$ cat config.mk
export PLATFORM = ihp-sg13g2
export DESIGN_NAME = spi_master_arbiter
export DESIGN_NICKNAME = d
export VERILOG_FILES = /design/src/rtl/spi_master_arbiter.sv
export SDC_FILE = /design/constraint.sdc
export NUM_CORES = 1
export LEC_CHECK = 0
export BUFFER_PORTS_ARGS = -buffer_cell sg13g2_buf_2
export CELL_PAD_IN_SITES_DETAIL_PLACEMENT = 0
export CELL_PAD_IN_SITES_GLOBAL_PLACEMENT = 1
export CORE_UTILIZATION = 41
export DETAILED_ROUTE_END_ITERATION = 12
export PLACE_DENSITY_LB_ADDON = 0.1
export SYNTH_ARGS = -nofsm -noshare
export SYNTH_HDL_FRONTEND = slang
export SYNTH_SLANG_ARGS = --single-unit
export TNS_END_PERCENT = 100
$ cat constraint.sdc
create_clock -name clk_i -period 2.6 [get_ports clk_i]
set_clock_uncertainty 0.05 [all_clocks]
set_input_delay 0.65 -clock clk_i [delete_from_list [all_inputs] [get_ports clk_i]]
set_output_delay 0.65 -clock clk_i [all_outputs]
set_load 0.03 [all_outputs]
$ cat src/rtl/spi_master_arbiter.sv
// Round-robin arbiter sharing one SPI master between two requesters.
// Latches the winner's length/TX word, pulses ENABLE, waits for DONE or timeout, then acks.
module spi_master_arbiter #(
   parameter int DATA_WIDTH     = 16,
   parameter int TIMEOUT_CYCLES = 2000,
   parameter int MAX_LEN        = DATA_WIDTH/8
) (
   input  logic                  clk_i,
   input  logic                  rst_i,
   input  logic                  req0_i,
   input  logic                  req1_i,
   input  logic [7:0]            len0_i,
   input  logic [7:0]            len1_i,
   input  logic [DATA_WIDTH-1:0] tx0_i,
   input  logic [DATA_WIDTH-1:0] tx1_i,
   output logic                  ack0_o,
   output logic                  ack1_o,
   output logic [DATA_WIDTH-1:0] rx0_o,
   output logic [DATA_WIDTH-1:0] rx1_o,
   output logic                  err0_o,
   output logic                  err1_o,
   output logic [1:0]            grant_o,
   output logic                  busy_o,
   output logic                  spi_enable_o,
   output logic [7:0]            spi_length_o,
   output logic [DATA_WIDTH-1:0] spi_data_in_o,
   input  logic [DATA_WIDTH-1:0] spi_data_out_i,
   input  logic                  spi_done_i
);

   localparam int                CNT_W     = $clog2(TIMEOUT_CYCLES) + 1;
   localparam logic [CNT_W-1:0]  LIMIT     = CNT_W'(TIMEOUT_CYCLES - 1);
   localparam logic [7:0]        MAX_LEN_B = 8'(MAX_LEN);

   typedef enum logic [1:0] {S_IDLE, S_START, S_WAIT, S_RESP} state_t;

   state_t                state_q, state_d;
   logic                  owner_q, owner_d;
   logic                  last_q, last_d;
   logic [1:0]            grant_q, grant_d;
   logic [7:0]            len_q, len_d;
   logic [DATA_WIDTH-1:0] txd_q, txd_d;
   logic [DATA_WIDTH-1:0] rx0_q, rx0_d;
   logic [DATA_WIDTH-1:0] rx1_q, rx1_d;
   logic                  err_q, err_d;
   logic [CNT_W-1:0]      cnt_q, cnt_d;
   logic [CNT_W-1:0]      cnt_inc;
   logic                  win;

   always_ff @(posedge clk_i or posedge rst_i) begin
      if (rst_i) begin
         state_q <= S_IDLE;
         owner_q <= 1'b0;
         last_q  <= 1'b1;   // so requester 0 wins the first tie
         grant_q <= '0;
         len_q   <= '0;
         txd_q   <= '0;
         rx0_q   <= '0;
         rx1_q   <= '0;
         err_q   <= 1'b0;
         cnt_q   <= '0;
      end else begin
         state_q <= state_d;
         owner_q <= owner_d;
         last_q  <= last_d;
         grant_q <= grant_d;
         len_q   <= len_d;
         txd_q   <= txd_d;
         rx0_q   <= rx0_d;
         rx1_q   <= rx1_d;
         err_q   <= err_d;
         cnt_q   <= cnt_d;
      end
   end

   always_comb begin
      state_d = state_q;
      owner_d = owner_q;
      last_d  = last_q;
      grant_d = grant_q;
      len_d   = len_q;
      txd_d   = txd_q;
      rx0_d   = rx0_q;
      rx1_d   = rx1_q;
      err_d   = err_q;
      cnt_d   = cnt_q;
      win     = 1'b0;
      // cnt_inc is the number of cycles elapsed since the ENABLE cycle
      cnt_inc = (cnt_q == '1) ? cnt_q : cnt_q + 1'b1;

      case (state_q)
         S_IDLE: begin
            if (req0_i || req1_i) begin
               win     = (req0_i && req1_i) ? ~last_q : req1_i;
               owner_d = win;
               last_d  = win;
               grant_d = win ? 2'b10 : 2'b01;
               len_d   = win ? len1_i : len0_i;
               txd_d   = win ? tx1_i : tx0_i;
               if (len_d == 8'd0 || len_d > MAX_LEN_B) begin
                  err_d   = 1'b1;
                  state_d = S_RESP;
               end else begin
                  err_d   = 1'b0;
                  state_d = S_START;
               end
            end
         end
         S_START: begin
            cnt_d   = '0;
            state_d = S_WAIT;
         end
         S_WAIT: begin
            cnt_d = cnt_inc;
            if (spi_done_i) begin
               err_d   = 1'b0;
               state_d = S_RESP;
               if (owner_q) rx1_d = spi_data_out_i;
               else         rx0_d = spi_data_out_i;
            end else if (cnt_inc == LIMIT) begin
               err_d   = 1'b1;
               state_d = S_RESP;
            end
         end
         S_RESP: begin
            grant_d = '0;
            state_d = S_IDLE;
         end
         default: state_d = S_IDLE;
      endcase
   end

   assign busy_o        = (state_q != S_IDLE);
   assign spi_enable_o  = (state_q == S_START);
   assign ack0_o        = (state_q == S_RESP) && !owner_q;
   assign ack1_o        = (state_q == S_RESP) &&  owner_q;
   assign err0_o        = ack0_o && err_q;
   assign err1_o        = ack1_o && err_q;
   assign grant_o       = grant_q;
   assign spi_length_o  = len_q;
   assign spi_data_in_o = txd_q;
   assign rx0_o         = rx0_q;
   assign rx1_o         = rx1_q;

endmodule

==> impl_metrics.json <==
{
  "status": "complete, but fails checks",
  "violations": "max-fanout violations",
  "r2r_end": "spi_length_o[3]",
  "cp.required_ns": 1.90,
  "antennaDiodeCount": 0,
  "startpoint_type": "register",
  "synth_area_leaders": "dfrbpq_1 (58%), mux2_1 (14%), o21ai_1 (4.1%)",
  "drt-initial-drc-count": 134,
  "die-area_sq_um": 25500,
  "netlist.area_leader.share_pct": 57.7,
  "dpl_cell_area_sq_um": 7570,
  "slew_viol_final": 0,
  "synth_warnings": 1,
  "grt_pass1_wl_microns": 21200,
  "gp_congestion": 0.568,
  "area_growth_syn_to_layout_pct": 25.6,
  "grt_pass1_vias": 3210,
  "drcViolationCount": 0,
  "antenna_found_initial": 0,
  "ctsResizeCount": 0,
  "ys_top_cells_by_count": "dfrbpq_1 (75), mux2_1 (49), o21ai_1 (29)",
  "pwr-share-comb_pct": 33.4,
  "num_rows": 32,
  "final_area_sq_um": 7990,
  "routed_wl_microns": 13500,
  "vias_per_cell": 5.85,
  "drv_fanout": 1,
  "r2r_slack_ns": 1.26,
  "r2r_start": "state_q[0]",
  "syn-cell-area_sq_um": 6360,
  "drive_gt1_share_pct": 33.3,
  "critPathKind": "reg -> out",
  "path_clk_slew_ns": 0.03,
  "cts.path.max_buffers": 2,
  "holdBufCountCts": 0,
  "slew_headroom_pct": 85.8,
  "grt_max_degree": 17,
  "num_io_pins": 133,
  "cp.arrival_ns": 1.17,
  "fin_crit_sh_pct": 72.1,
  "nets": 543,
  "max_freq_mhz": 534,
  "design.core.area_sq_um": 15000,
  "r2r_cells": 6,
  "tapcell.inserted": 0,
  "critPathMaxFanout": 8,
  "fin_crit_ns": 1.87,
  "setup_tns_ns": 0,
  "rsz0062_at_grt": "false",
  "setup_slack_ns": 0.726,
  "power_switching_uw": 1460,
  "synth_most_common_cell": "dfrbpq_1",
  "clkPwrFrac_pct": 15.9,
  "p_leak_uw": 0.488,
  "die_y_microns": 160,
  "post-dp-hpwl_microns": 10900,
  "setup_viol": 0,
  "vdd_drop_max_uv": 6270,
  "swShare_pct": 30.0,
  "portBuffers": 132,
  "wl_per_cell_microns": 28.4,
  "tightest_slew_ns": 0.356,
  "drtAntennaViolNets": 0,
  "internal-power_uw": 3410,
  "worstSetupEndpoint": "busy_o",
  "synthCells": 308,
  "ys_seq_elements": 75,
  "postCtsSetupBuffers": 0,
  "dr.pass1.iters": 4,
  "maxCapViolCount": 0,
  "hold_viol_final": 0,
  "fillers": 853,
  "htree_levels": 4,
  "place_inst": 455,
  "min_path_type": "reg -> reg",
  "grt_overflow_total": 0,
  "dpl_worst_slack_ns": 0.909,
  "via_count": 2789,
  "syn_area_per_cell_sq_um": 20.7,
  "start_util_pct": 42.3,
  "yosys.area.top_type": "dfrbpq_1",
  "cts_tree": "built",
  "crit_path_end_kind": "primary output",
  "fin_cells": 477,
  "insertion_delay_ns": 0.33,
  "seq_area_frac_synth_pct": 57.7,
  "cts.sinks": 75,
  "die_width_microns": 160,
  "numCtsBuffers": 17,
  "finish.utilization_pct": 53.1,
  "synth_ff_type": "dfrbpq_1",
  "synth_fp_nets": 377,
  "clock_tree.root_cell": "buf_4",
  "power.density_nw_per_um2": 610,
  "ys_types": 32,
  "seqPwrFrac_pct": 50.8,
  "grtUsageTotal_pct": 7.32,
  "crit_path_start": "state_q[0]"
}
## worst min path at each step
stage | from | end | slack, ns | cells after the start
after global placement | spi_data_in_o[15] | spi_data_in_o[15] | 0.22 | 2
after floorplan | last_q | last_q | 0.22 | 2
after detailed placement | spi_data_in_o[9] | spi_data_in_o[9] | 0.23 | 2
after global routing | spi_data_in_o[3] | spi_data_in_o[3] | 0.25 | 2
after CTS | spi_data_in_o[9] | spi_data_in_o[9] | 0.24 | 2
final | spi_data_in_o[9] | spi_data_in_o[9] | 0.23 | 2
## worst max-delay path: stages, from the launching register on
cell and delay, ns:
dfrbpq_1 0.22, buf_1 0.17, or2_1 0.18, buf_1 0.14, buf_2 0.14
## metal layers
layer	global-route usage [%]	wire length (microns)	share of wire, %	vias to the layer above
Metal5	0	0	0	-
Metal4	0	65	0.48	0
Metal3	12.4	6300	46	18
Metal2	17.5	7180	53	1273
Metal1	-	-	-	1498
## logic make-up (layout without fill, tap and decap cells)
family                    count (synthesis)  after routing  synth area share (%)
DFF                                      75             75                  57.7
and+or+nand+nor                          86             86                  12.5
xor gates and xnor gates                  2              2                 0.456
muxes                                    49             49                  14.0
buffers and inverters                    29            198                  4.68
AOI/OAI and AO/OA                        67             67                  10.7
## cell usage in the layout (no fill, tap or decap)
cell type and n:
buf_1 33, a221oi_1 7, xnor2_1 2, mux2_1 49, nor2_1 12, a21oi_1 13
dfrbpq_1 75, and2_1 7, or2_1 2, a21oi_2 1, buf_8 16, o21ai_1 29
and3_1 2, nor4_1 5, nand2b_2 1, nand3_1 8, nor2b_1 2, nor2b_2 1
nand2_2 1, or4_1 2, buf_2 133, buf_4 1, a22oi_1 17, inv_4 1
nor2_2 1, inv_1 14, nand2_1 28, nor3_1 5, and4_1 1, nor4_2 3
nand4_1 1, nand2b_1 4
## metrics by stage
| step | hold WS, ns | total power (uW) |
|---|---|---|
| after floorplan | 0.218 | 3590 |
| after global placement | 0.222 | 4130 |
| after detailed placement | 0.227 | 4140 |
| after CTS | 0.237 | 4930 |
| after global routing | 0.253 | 5130 |
| final | 0.233 | 4880 |
## registers in the layout, indices dropped and copies added, names as in the netlist
signal,count
owner_q,1
cnt_q,12
rx0_o,16
grant_o,2
state_q,2
last_q,1
spi_length_o,8
err_q,1
rx1_o,16
spi_data_in_o,16
## power groups by stage
stage               clock [uW]  combinational [uW]  sequential (uW)
floorplan                    0                 738             2850
global route               833                1770             2530
global placement             0                1640             2490
detailed placement           0                1650             2500
CTS                        792                1650             2490
finish                     773                1630             2480
## layout make-up
cell class                 instances  area [sq um]  share of cell area [%]
clock inverter                     5          27.2                   0.341
sequential                        75          3670                    46.0
inverter                          10          59.9                   0.749
clock buffer                      17           392                    4.90
multi-input combinational        204          2390                    29.9
timing repair buffer             166          1450                    18.1
(Power assumes the default switching activity.)
